**src/rtl/comp_pkg.sv**
```systemverilog
// Shared types and constants for the compare-sweep controller.
package comp_pkg;

  localparam int CMP_W = 4;

  typedef enum logic [1:0] {
    IDLE = 2'd0,
    RUN  = 2'd1,
    DONE = 2'd2
  } sweep_state_t;

endpackage

```
**src/rtl/compdowncounter.sv**
```systemverilog
// Loadable down-counter holding the current sweep index.
module compdowncounter
  import comp_pkg::*;
#(
  parameter int W = CMP_W
) (
  input  logic         clk,
  input  logic         rst,
  input  logic         load,
  input  logic [W-1:0] load_val,
  input  logic         dec,
  output logic [W-1:0] q
);

  localparam logic [W-1:0] ONE = W'(1);

  logic [W-1:0] r_q;

  // Load wins over decrement; the controller never asks for both at once.
  always_ff @(posedge clk) begin
    if (rst) begin
      r_q <= '0;
    end else if (load) begin
      r_q <= load_val;
    end else if (dec) begin
      r_q <= r_q - ONE;
    end
  end

  assign q = r_q;

endmodule

```
**src/rtl/comp_sweeper.sv**
```systemverilog
// Sweep controller: walks an index from start_idx down to 1, issuing one
// handshaked compare per index and counting how many compares swapped.
module comp_sweeper
  import comp_pkg::*;
#(
  parameter int W = CMP_W
) (
  input  logic         clk,
  input  logic         rst,
  input  logic         start,
  input  logic [W-1:0] start_idx,
  input  logic         abort,
  output logic         cmp_valid,
  input  logic         cmp_ready,
  input  logic         cmp_swap,
  output logic [W-1:0] cmp_idx,
  output logic         busy,
  output logic         done,
  output logic [W-1:0] swaps,
  output logic         tc
);

  localparam logic [W-1:0] IDX_ONE = W'(1);
  localparam logic [W-1:0] SAT_MAX = '1;

  function automatic logic [W-1:0] sat_inc(input logic [W-1:0] v);
    return (v == SAT_MAX) ? v : v + IDX_ONE;
  endfunction

  sweep_state_t r_state;
  logic         r_cmp_valid;
  logic         r_busy;
  logic         r_done;
  logic [W-1:0] r_swaps;

  logic [W-1:0] w_cmp_idx;
  logic         w_hs;
  logic         w_last;
  logic         w_load;
  logic         w_dec;

  // r_cmp_valid is only ever set while in RUN, so it qualifies the handshake.
  assign w_hs   = r_cmp_valid & cmp_ready;
  assign w_last = (w_cmp_idx == IDX_ONE);
  assign w_load = (r_state == IDLE) & start & (start_idx != '0);
  assign w_dec  = (r_state == RUN) & w_hs & ~abort & ~w_last;

  compdowncounter #(
    .W (W)
  ) u_idx (
    .clk      (clk),
    .rst      (rst),
    .load     (w_load),
    .load_val (start_idx),
    .dec      (w_dec),
    .q        (w_cmp_idx)
  );

  always_ff @(posedge clk) begin
    if (rst) begin
      r_state     <= IDLE;
      r_cmp_valid <= 1'b0;
      r_busy      <= 1'b0;
      r_done      <= 1'b0;
      r_swaps     <= '0;
    end else begin
      case (r_state)
        IDLE: begin
          r_done <= 1'b0;
          if (start) begin
            r_swaps <= '0;
            r_busy  <= 1'b1;
            if (start_idx != '0) begin
              r_state     <= RUN;
              r_cmp_valid <= 1'b1;
            end else begin
              // Empty sweep: report completion without issuing a compare.
              r_state <= DONE;
              r_done  <= 1'b1;
            end
          end
        end
        RUN: begin
          if (w_hs && cmp_swap) begin
            r_swaps <= sat_inc(r_swaps);
          end
          if (abort || (w_hs && w_last)) begin
            r_state     <= DONE;
            r_cmp_valid <= 1'b0;
            r_done      <= 1'b1;
          end
        end
        DONE: begin
          r_state <= IDLE;
          r_done  <= 1'b0;
          r_busy  <= 1'b0;
        end
        default: begin
          r_state     <= IDLE;
          r_cmp_valid <= 1'b0;
          r_done      <= 1'b0;
          r_busy      <= 1'b0;
        end
      endcase
    end
  end

  assign cmp_valid = r_cmp_valid;
  assign cmp_idx   = w_cmp_idx;
  assign busy      = r_busy;
  assign done      = r_done;
  assign swaps     = r_swaps;
  assign tc        = (w_cmp_idx <= IDX_ONE);

endmodule

```
**config.mk**
```make
export PLATFORM = asap7
export DESIGN_NAME = comp_sweeper
export DESIGN_NICKNAME = d
export VERILOG_FILES = /design/src/rtl/comp_pkg.sv /design/src/rtl/compdowncounter.sv /design/src/rtl/comp_sweeper.sv
export SDC_FILE = /design/constraint.sdc
export NUM_CORES = 1
export LEC_CHECK = 0
export BUFFER_PORTS_ARGS = -buffer_cell BUFx2_ASAP7_75t_R
export CAP_MARGIN = 30
export CORE_MARGIN = 0.5
export CORE_UTILIZATION = 25
export CORNER = BC
export DETAILED_ROUTE_END_ITERATION = 8
export MAX_ROUTING_LAYER = M5
export SLEW_MARGIN = 0
export SYNTH_ARGS = -nofsm -noshare
export SYNTH_HDL_FRONTEND = slang
export SYNTH_SLANG_ARGS = --single-unit
```
**constraint.sdc**
```tcl
# times in ps, capacitances in fF
create_clock -name clk -period 190 [get_ports clk]
set_input_delay 28.5 -clock clk [delete_from_list [all_inputs] [get_ports clk]]
set_output_delay 28.5 -clock clk [all_outputs]
set_load 2 [all_outputs]
```
After elaboration in Yosys (flattened, before gate mapping) --
Cells that the tools add are included. Widths: inputs -> output; s select.
Storage, ports and cells: register bits 13, bits in latches 0, RAM bits 0, memory bits (read-only) 0, input port bits 10, output and inout bits 12, word-level logic and storage cells 59, memories kept 0
Operators by class: add/subtract/negate cells 2, multiply operators 0, divide/modulo/power cells 0, magnitude comparators 1, equal/unequal tests 9, shifts and indexed selects 0, multiplexer cells 20, bitwise gates (word level) 10, reduce and logical (&&, ||, !) cells 11
Operators by type and width (number):
- $mux 4 | 5
- $pmux 4 s2 | 1
- $reduce_and 4->1 | 2
- $mux 1 | 7
- $and 1x1->1 | 6
- $mux 2 | 3
- $ne 2x1->1 const B | 3
- $add 4x1->4 const B | 1
- $eq 4x1->1 const B | 1
- $eq 4x4->1 const B | 1
- $le 4x1->1 const B | 1
- $ne 2x2->1 const B | 2
- $not 1->1 | 4
- $pmux 1 s2 | 2
- $pmux 2 s2 | 1
- $reduce_and 2->1 | 2
- $reduce_bool 2->1 | 2
- $reduce_bool 4->1 | 1
- $sub 4x1->4 const B | 1
- $pmux 1 s3 | 1
- $eq 2x1->1 const B | 1
- $eq 2x2->1 const B | 1
- $logic_and 1x1->1 | 2
- $logic_not 2->1 | 1
- $logic_or 1x1->1 | 1

Logic depth before layout (Yosys ltp) --
Gate-level depths: netlist (run 1).
depth in word-level cells 6, gate-level depth with buffers 5, mapped depth without buffers 4

By module --
From an unflattened synthesis (run 1), not the netlist that was laid out.
Unflattened totals: cells, all modules 90, area, all modules 11.008 um^2
Modules (own cells, without submodules):
- comp_sweeper | instances 1, cells each 64, area each 7.742 um^2, seq. area each 2.624 um^2
- compdowncounter | instances 1, cells each 26, area each 3.266 um^2, seq. area each 1.166 um^2

Worst setup path before layout (run 1) --
No wires, ideal clock.
path type register to register, start reg u_idx.r_q[1] (netlist: u_idx.q[1]), end reg r_cmp_valid (netlist: cmp_valid), library setup time 9.0 ps, data arrival time 143.7 ps, required time 181.0 ps, setup slack 37.3 ps, stages on the path, launching flop included 5, path buffers 0, period minus slack after synthesis 152.7 ps, path through DFFHQNx1 AND3x4 AND4x2 NOR2x2 OA221x2
On the way: longest elaborated chain between the ends 5
RTL lines:
- start, declared | RTL line compdowncounter.sv:17 | logic [W-1:0] r_q;
- start signal, assigned | RTL line compdowncounter.sv:24 | r_q <= load_val;
- start signal, assigned | RTL line compdowncounter.sv:26 | r_q <= r_q - ONE;
- $eq 4x1->1 | RTL line comp_sweeper.sv:44 | assign w_last = (w_cmp_idx == IDX_ONE);
- $logic_and 1x1->1 | RTL line comp_sweeper.sv:87 | if (abort || (w_hs && w_last)) begin
- $logic_or 1x1->1 | RTL line comp_sweeper.sv:87
- $ne 2x1->1 (no source line)
- $reduce_and 4->1 (no source line)
- end signal, assigned | RTL line comp_sweeper.sv:75 | r_cmp_valid <= 1'b1;
- end signal, assigned | RTL line comp_sweeper.sv:89 | r_cmp_valid <= 1'b0;
- end signal, assigned | RTL line comp_sweeper.sv:100 | r_cmp_valid <= 1'b0;
- end, declared | RTL line comp_sweeper.sv:31 | logic r_cmp_valid;
No other way between the ends. A chain may end at the register's enable or synchronous reset.

Worst setup path after layout (run 1) --
start reg r_state[1], end reg r_swaps[3] (netlist: swaps[3])
On the way: longest elaborated chain between the ends 3, elaborated cells between the ends (all ways) 8, classes of those cells eq/ne (4); mux (1); reduce/logical (3)
RTL lines:
- start, declared | RTL line comp_sweeper.sv:30 | sweep_state_t r_state;
- start signal, assigned | RTL line comp_sweeper.sv:61 | r_state <= IDLE;
- start signal, assigned | RTL line comp_sweeper.sv:74 | r_state <= RUN;
- start signal, assigned | RTL line comp_sweeper.sv:78 | r_state <= DONE;
- $eq 2x1->1 / $logic_not 2->1 (equally long branches) | RTL line comp_sweeper.sv:67 | case (r_state)
- $ne 2x2->1 (no source line) (tied with other cells)
- $reduce_and 4->1 (no source line)
- end signal, assigned | RTL line comp_sweeper.sv:85 | r_swaps <= sat_inc(r_swaps);
- end, declared | RTL line comp_sweeper.sv:34 | logic [W-1:0] r_swaps;
Parallel ways exist; a longest one is shown, timed or not.

==> results of run 1 <==
==> cells by family after synthesis <==
logic type | synth area share, %
buffers and inverters | 8.32
flip-flops | 34.9
AND/OR/NAND/NOR | 26.6
XOR/XNOR | 1.48
AO/OA/AOI/OAI | 28.7
==> per-layer routing <==
metal | vias to the layer above | global-route usage [%]
M4 | 16 | 2.32
M5 | 0 | 2.29
M6 | 0 | -
M3 | 40 | 8.71
M7 | - | -
M1 | 351 | -
M2 | 427 | 10.8
==> final cells by class <==
class | instances | area, um2 | share of cell area, %
multi-input combinational | 52 | 6.17 | 43.5
sequential | 13 | 3.79 | 26.7
timing repair buffer | 23 | 1.71 | 12.0
tap | 48 | 1.40 | 9.88
inverter | 18 | 0.816 | 5.76
clock buffer | 4 | 0.292 | 2.06
==> cells in the final DEF (no fill, tap or decap), types with 3 or more instances in the layout <==
cell type,count
OA211x2,4
BUFx2,25
AND3x1,3
INVx1,16
AOI211x1,3
NAND2x1,3
OR3x1,5
DFFHQNx1,13
OA21x2,5
AOI21x1,3
AO21x1,3
==> state kept, by name, summed over array words and instances (netlist names) <==
name	cells
busy	1
cmp_valid	1
done	1
r_state	2
swaps	4
u_idx.q	4
==> per-stage QoR <==
stage / area (um2) / setup WS [ps] / cells / hold WS [ps]
after detailed placement: 13.9 / 32.7 / 154 / 36.8
after global routing: 14.2 / 28.1 / 158 / 7.48
after CTS: 14.2 / 33.7 / 158 / 7.74
after global placement: 13.9 / 33.5 / 154 / 36.2
final: 14.2 / 33.2 / 158 / 8.36
after floorplan: 10.9 / 37.3 / 84 / 23.2
==> final timing paths <==
path,endpoint,depth (start not counted),startpoint
setup reg to reg,swaps[3]$_SDFFE_PP0P_,4,r_state[1]$_SDFFE_PP0P_
hold / removal,u_idx.q[3]$_SDFFE_PP0P_,2,rst
hold reg to reg,done$_SDFFE_PP0P_,1,done$_SDFFE_PP0P_
setup / recovery,swaps[3]$_SDFFE_PP0P_,4,r_state[1]$_SDFFE_PP0P_
==> power by group through the flow <==
stage | combinational [mW] | sequential (mW) | clock [mW]
after global routing | 0.0788 | 0.121 | 0.0650
final | 0.0760 | 0.120 | 0.0610
after global placement | 0.0759 | 0.124 | 0
after detailed placement | 0.0762 | 0.124 | 0
after CTS | 0.0764 | 0.120 | 0.0626
after floorplan | 0.0564 | 0.124 | 0
==> worst max-delay path, delay by kind of cell (launching register included) <==
| family | cells | cell delay, ps |
|---|---|---|
| AO/OA/AOI/OAI | 1 | 11 |
| flip-flops | 1 | 51 |
| buffers and inverters | 1 | 16 |
| AND/OR/NAND/NOR | 2 | 68 |
==> reports/metrics.yaml, run 1 <==
grt.total_usage_pct: 6.36
wl_m3_um: 101
crit_fanout: 6
io-pin-count: 22
grt_max_degree: 8
peakVddDrop_mv: 2.84
switching_share_pct: 29.9
report.final.slew_viol_count: 0
combPwrFrac_pct: 29.5
synthTopCellsByArea: "DFFHQNx1 35%, INVx1 6.4%, AOI211x1 4.8%"
fin_tns_setup_ps: 0
clockBufferDepth: 2
nets: 121
tritoncts: "built"
fillCellCount: 203
synth.yosys.seq_area_share_pct: 34.9
drtIter0Drc: 35
fin_util_pct: 33.5
cp.required_ps: 210
numCtsBuffers: 3
postSynth.asyncResetShare_pct: 0
synth_commonest_cells: "16 x INVx1, 13 x DFFHQNx1, 5 x OA21x2, 5 x OR3x1, 4 x OA211x2"
path_cells: "INVx1, OR5x1, OR4x1, AOI211x1"
overflow: 0
period_share_pct: 82.5
cts-root-buf: "BUFx2"
dieWidth_um: 7.59
clk_latency_ps: 30
p_sw_mw: 0.0770
die_h_um: 7.59
dp_hpwl_um: 176
synthesis.instances: 84
drive_above_1_share_pct: 45.5
period_needed_ps: 157
worst_slew_pin_slew_ps: 40.8
synth.distinct_cells: 32
wire_per_inst_um: 1.35
grt_pass1_wl_um: 350
critPathCaptureType: "flop"
setup_viol: 0
drcViolationCount: 0
portBuffers: 21
hold_path_class: "in2reg"
cap_violations: 0
hold_buffers: 0
dr.pass1.iters: 2
antenna_left: 0
viasPerCell: 5.28
cts_resized: 0
synthMostInstantiatedCell: "INVx1"
cts_sinks: 13
cts_max_level: 1
start_util_pct: 25.7
intPower_mw: 0.180
ys_seq_elements: 13
synth_area_um2: 10.9
synth-main-ff-cell: "DFFHQNx1"
seq_power_share_pct: 46.8
yosysTopAreaCellShare_pct: 34.9
vias: 834
p_leak_nw: 7.96
synth.largest_area_cell: "DFFHQNx1"
top_layer_used: "M5"
dieArea_um2: 57.6
cp_slowest_stage_delay_ps: 51
fin_worst_skew_ps: 1.74
rsz0062_at_grt: "false"
postCtsSetupRepairBufs: 0
wl_m2_um: 87
cp_slowest_cell: "DFFHQNx1"
slew_headroom_pct: 87.2
criticalPathCategory: "reg2reg"
powerDensity_nw_per_um2: 18200
gp_congestion: 0.498
num_rows: 24
finalPower_mw: 0.257
drt-total-wl_um: 214
cp-start-kind: "flop"
critPathArrivalTime_ps: 177
max_freq_mhz: 6380
grt_pass1_vias: 809
r2r_slack_ps: 33
hold_viol: 0
p_clk_share_pct: 23.7
syn_to_final_growth_pct: 30.5
avgSynthCellArea_um2: 0.129
synth.net_count: 94
m4_length_um: 13
clk_pin_slew_ps: 17
ys_warn_count: 1
outcome: "finished, final reports clean"
core-area_um2: 42.3
n_antenna_cell: 0
Power figures use the tool's default switching activity.
==> inputs of run 2 (changes only) <==
Clock period 190 ps to 135 ps, I/O delays scaled along.
==> reports/metrics.yaml, run 2 (synthesis gave the netlist of run 1 again) <==
outcome: "finished, violations left"  # was finished, final reports clean
violations: "negative setup slack"
drive_above_1_share_pct: 59.8  # was 45.5%
max_freq_mhz: 6850  # was 6380 MHz
p_leak_nw: 11.0  # was 7.96 nW
viasPerCell: 5.31  # was 5.28
gp_congestion: 0.516  # was 0.498
grt_pass1_vias: 930  # was 809
period_needed_ps: 146  # was 157 ps
drcViolationCount: 0  # unchanged
syn_to_final_growth_pct: 54.2  # was 30.5%
tritoncts: "built"  # unchanged
period_share_pct: 108  # was 82.5%
clk_pin_slew_ps: 18  # was 17 ps
criticalPathCategory: "reg2reg"  # unchanged
fin_util_pct: 39.6  # was 33.5%
cts-root-buf: "BUFx2"  # unchanged
io-pin-count: 22  # unchanged
worst_slew_pin_slew_ps: 39.5  # was 40.8 ps
dp_cells: 166  # was 154
slew_headroom_pct: 87.7  # was 87.2%
setup_viol: 12  # was 0
start_util_pct: 25.7  # unchanged
reg2reg_to: "swaps[1]$_SDFFE_PP0P_"  # was swaps[3]$_SDFFE_PP0P_
grt_pass1_wl_um: 383  # was 350 um
min_to: "swaps[3]$_SDFFE_PP0P_"  # was u_idx.q[3]$_SDFFE_PP0P_
r2r_slack_ps: -11  # was 33 ps
grt.total_usage_pct: 6.76  # was 6.36%
vias: 955  # was 834
fin_tns_setup_ps: -91.2  # was 0 ps
num_rows: 24  # unchanged
dieArea_um2: 57.6  # unchanged
clk_latency_ps: 31  # was 30 ps
cap_violations: 0  # unchanged
reg2reg_depth: 4  # unchanged
final_cell_count_no_fill: 180  # was 158
cp.required_ps: 159  # was 210 ps
timing.rr.start: "r_state[0]$_SDFFE_PP0P_"  # was r_state[1]$_SDFFE_PP0P_
critPathCaptureType: "flop"  # unchanged
finalPower_mw: 0.410  # was 0.257 mW
wl_m3_um: 103  # was 101 um
layout_commonest_cell: "BUFx2"  # unchanged
fin_worst_skew_ps: 1.90  # was 1.74 ps
report.final.slew_viol_count: 0  # unchanged
antenna_left: 0  # unchanged
m4_length_um: 14  # was 13 um
clockBufferDepth: 2  # unchanged
hold_path_class: "in2reg"  # unchanged
cp-start-kind: "flop"  # unchanged
grt_max_degree: 8  # unchanged
critPathArrivalTime_ps: 170  # was 177 ps
core-area_um2: 42.3  # unchanged
hold_viol: 0  # unchanged
drtIter0Drc: 13  # was 35
crit_fanout: 5  # was 6
dieWidth_um: 7.59  # unchanged
layout_common_cells: "23 x BUFx2, 19 x BUFx3, 13 x INVx1"  # was 25 x BUFx2, 16 x INVx1, 13 x DFFHQNx1
portBuffers: 21  # unchanged
dp_hpwl_um: 180  # was 176 um
hold_start: "rst"  # unchanged
cts_sinks: 13  # unchanged
nets: 143  # was 121
n_antenna_cell: 0  # unchanged
timing.final.ws_setup_ps: -11.1  # was 33.2 ps
wl_m2_um: 93  # was 87 um
holdPathStages: 3  # was 2
wire_per_inst_um: 1.25  # was 1.35 um
peakVddDrop_mv: 4.51  # was 2.84 mV
drt-total-wl_um: 225  # was 214 um
rsz0062_at_grt: "true"  # was false
dr.pass1.iters: 2  # unchanged
powerDensity_nw_per_um2: 24400  # was 18,200 nW/um2
numCtsBuffers: 3  # unchanged
cts_max_level: 1  # unchanged
die_h_um: 7.59  # unchanged
overflow: 0  # unchanged
[run 2: metrics by stage]
| step | instance area [um2] | setup WS (ps) | hold WS (ps) |
|---|---|---|---|
| final | 16.8 | -11.1 | 11.1 |
| after global routing | 16.8 | -14.2 | 10.4 |
| after CTS | 16.0 | -13.4 | 11.1 |
| after detailed placement | 15.1 | -14.5 | 34.8 |
| after global placement | 15.1 | -12.8 | 34.0 |
| after floorplan | 11.0 | -13.9 | 15.0 |
[run 2: cell type report]
class,instances,area [um2]
well taps,48,1.40
flip-flops and latches,13,3.81
repair buffers,45,4.07
multi-input cells,52,6.30
fillers,209,25.6
clock buffers,4,0.292
inverters,18,0.889
[run 2: report_power, final]
part | internal, mW | switching [mW]
Combinational | 0.0902 | 0.0648
Sequential | 0.158 | 0.00761
Clock | 0.0394 | 0.0491
[run 2: timing repair]
| action | in CTS | in global routing |
|---|---|---|
| resized for setup | 6 | 11 |
| pin swaps | 7 | 7 |
| hold endpoints to repair | 1 | 0 |
| setup buffers | 4 | 4 |
| hold buffers | 2 | 0 |
| endpoints found under the setup margin | 15 | 19 |
[run 2: worst max-delay path, stage by stage, from the launching register on]
cell and delay (ps):
DFFHQNx1 47, INVx1 17, AND5x1 39, AO21x1 16, OA211x2 19
[run 2: worst max-delay path by stage]
stage	start	end	slack, ps
final	r_state[0]$_SDFFE_PP0P_	swaps[1]$_SDFFE_PP0P_	-11
after global routing	r_state[1]$_SDFFE_PP0P_	u_idx.q[3]$_SDFFE_PP0P_	-14
after CTS	r_state[1]$_SDFFE_PP0P_	swaps[3]$_SDFFE_PP0P_	-13
after detailed placement	r_state[0]$_SDFFE_PP0P_	u_idx.q[2]$_SDFFE_PP0P_	-15
after global placement	r_state[0]$_SDFFE_PP0P_	u_idx.q[2]$_SDFFE_PP0P_	-13
after floorplan	u_idx.q[1]$_SDFFE_PP0P_	cmp_valid$_SDFFE_PP0P_	-14
[run 2: layer usage]
metal | up-vias | global-route usage [%] | part of all wire [%]
M2 | 486 | 11.7 | 41
M4 | 20 | 1.31 | 6.2
M6 | 0 | - | 0
M5 | 0 | 2.67 | 6.2
M7 | - | - | 0
M1 | 395 | - | -
M3 | 54 | 9.78 | 46
==> inputs of run 3 (changes only) <==
Settings changed: BUFFER_PORTS_ARGS -buffer_cell BUFx2_ASAP7_75t_R to -buffer_cell BUFx3_ASAP7_75t_R, RECOVER_POWER set to 50.
==> reports/metrics.yaml, run 3 (synthesis gave the netlist of run 1 again) <==
outcome: "finished, violations left"  # unchanged
violations: "negative setup slack"  # unchanged
cts-root-buf: "BUFx2"  # unchanged
cts_sinks: 13  # unchanged
cp_slowest_cell: "DFFHQNx2"  # was DFFHQNx1
slew_headroom_pct: 87.7  # about the same
num_rows: 24  # unchanged
vias: 1015  # was 955
crit_buf_inv: 2  # was 1
n_antenna_cell: 0  # unchanged
cts_max_level: 1  # unchanged
crit_path_frequent_cell: "BUFx6f"
tritoncts: "built"  # unchanged
wl_m2_um: 94  # was 93 um
critPathTopFamily: "flip-flops"  # unchanged
fillCellCount: 213  # was 209
drive_above_1_share_pct: 61.7  # was 59.8%
powerDensity_nw_per_um2: 24600  # was 24,400 nW/um2
cp_slowest_stage_delay_ps: 47  # about the same
clk_pin_slew_ps: 19  # was 18 ps
finalPower_mw: 0.428  # was 0.410 mW
layout_commonest_cell: "BUFx3"  # was BUFx2
crit_fanout: 3  # was 5
critPathCapture: "tc"  # was swaps[1]$_SDFFE_PP0P_
max_freq_mhz: 6860  # was 6850 MHz
crit_cells: 3  # was 4
dieWidth_um: 7.59  # unchanged
report.final.slew_viol_count: 0  # unchanged
r2r_slack_ps: -10  # was -11 ps
dr.pass1.iters: 2  # unchanged
reg2reg_to: "cmp_valid$_SDFFE_PP0P_"  # was swaps[1]$_SDFFE_PP0P_
timing.final.ws_setup_ps: -10.7  # was -11.1 ps
period_share_pct: 108  # about the same
clockBufferDepth: 2  # unchanged
die_h_um: 7.59  # unchanged
drt-total-wl_um: 254  # was 225 um
period_needed_ps: 146  # about the same
critPathArrivalTime_ps: 125  # was 170 ps
portBuffers: 21  # unchanged
cp-start-kind: "flop"  # unchanged
viasPerCell: 5.61  # was 5.31
start_util_pct: 25.7  # unchanged
fin_area_um2: 17.4  # was 16.8 um2
clk_latency_ps: 31  # about the same
wire_per_inst_um: 1.40  # was 1.25 um
wl_m3_um: 127  # was 103 um
overflow: 0  # unchanged
peakVddDrop_mv: 3.81  # was 4.51 mV
gp_congestion: 0.498  # was 0.516
criticalPathCategory: "reg2out"  # was reg2reg
seq_area_um2: 3.82  # was 3.81 um2
core-area_um2: 42.3  # unchanged
multi_input_area_um2: 6.42  # was 6.30 um2
grt.total_usage_pct: 7.71  # was 6.76%
hold_path_class: "in2reg"  # unchanged
grt_pass1_vias: 1001  # was 930
critPathCaptureType: "output pin"  # was flop
worst_slew_pin_slew_ps: 39.4  # was 39.5 ps
drtIter0Drc: 16  # was 13
hold_viol: 0  # unchanged
drcViolationCount: 0  # unchanged
p_leak_nw: 11.7  # was 11.0 nW
setup_viol: 15  # was 12
fin_worst_skew_ps: 1.73  # was 1.90 ps
path_cells: "AND3x4, BUFx6f, BUFx6f"  # was INVx1, AND5x1, AO21x1, OA211x2
cp.required_ps: 115  # was 159 ps
dieArea_um2: 57.6  # unchanged
worstSetupStartpoint: "u_idx.q[1]$_SDFFE_PP0P_"  # was r_state[0]$_SDFFE_PP0P_
numCtsBuffers: 3  # unchanged
dp_hpwl_um: 194  # was 180 um
grt_max_degree: 8  # unchanged
antenna_left: 0  # unchanged
m4_length_um: 17  # was 14 um
timing.rr.start: "r_state[0]$_SDFFE_PP0P_"  # unchanged
grt_pass1_wl_um: 436  # was 383 um
cap_violations: 0  # unchanged
dpl-instance-area_um2: 15.6  # was 15.1 um2
layout_common_cells: "35 x BUFx3, 12 x INVx1, 11 x DFFHQNx1"  # was 23 x BUFx2, 19 x BUFx3, 13 x INVx1
nets: 144  # was 143
io-pin-count: 22  # unchanged
rsz0062_at_grt: "true"  # unchanged
reg2reg_depth: 4  # unchanged
top_layer_used: "M5"  # unchanged
syn_to_final_growth_pct: 59.7  # was 54.2%
[run 3: changes by cell type in the layout (fill, tap and decap cells not counted)]
cell,change
AND5x1,-1
DFFHQNx1,-1
INVx2,+2
BUFx6f,+2
INVx3,-2
BUFx3,+16
INVx4,+1
BUFx2,-17
NOR2x1,+1
DFFHQNx2,+1
INVx1,-1
AND5x2,+1
NOR2x2,-1
[run 3: final cells by class]
class | instances | area share, %
clock buffers | 4 | 1.68
inverters | 18 | 5.21
multi-input cells | 52 | 37.0
flip-flops and latches | 13 | 22.0
well taps | 48 | 8.07
repair buffers | 46 | 26.1
[run 3: timing repair]
action	4_1_cts	5_1_grt
hold endpoints to repair	2	0
pin swaps	8	6
setup buffers	6	3
hold buffers	1	0
endpoints found under the setup margin	17	19
resized for setup	13	4
[run 3: report_power, final]
part           internal (mW)  switching (mW)
sequential             0.159         0.00774
combinational          0.101          0.0679
clock                 0.0395          0.0523
[run 3: metrics by stage]
| step | hold WS [ps] | instances | util [%] | setup slack, ps | TNS [ps] |
|---|---|---|---|---|---|
| 2_1_floorplan | 15.0 | 84 | - | -13.9 | -86.1 |
| 3_3_place_gp | 31.1 | 168 | 36.8 | -16.6 | -138 |
| 3_5_place_dp | 31.4 | 168 | 36.8 | -18.0 | -151 |
| 4_1_cts | 7.63 | 178 | 40.3 | -9.95 | -78.9 |
| 5_1_grt | 7.22 | 181 | 41.0 | -13.4 | -120 |
| 6_report | 7.35 | 181 | 41.0 | -10.7 | -78.4 |
[run 3: worst min-delay path by stage]
stage | start | endpoint | slack [ps] | cells past startpoint
after global placement | rst | u_idx.q[3]$_SDFFE_PP0P_ | 31 | 2
after detailed placement | rst | u_idx.q[3]$_SDFFE_PP0P_ | 31 | 2
after CTS | rst | u_idx.q[3]$_SDFFE_PP0P_ | 8 | 3
final | rst | u_idx.q[3]$_SDFFE_PP0P_ | 7 | 3
after floorplan | rst | u_idx.q[3]$_SDFFE_PP0P_ | 15 | 1
after global routing | rst | u_idx.q[3]$_SDFFE_PP0P_ | 7 | 3
[run 3: per-layer routing]
metal | global-route usage (%) | up-vias
M7 | - | -
M6 | - | 0
M5 | 2.82 | 0
M4 | 1.31 | 19
M3 | 12.0 | 63
M2 | 12.7 | 536
M1 | - | 397
[run 3: worst register-to-register path: stages, from the launching register on]
cell and delay, ps:
DFFHQNx2 51, BUFx3 19, OR3x4 34, OA21x2 18
OA221x2 22
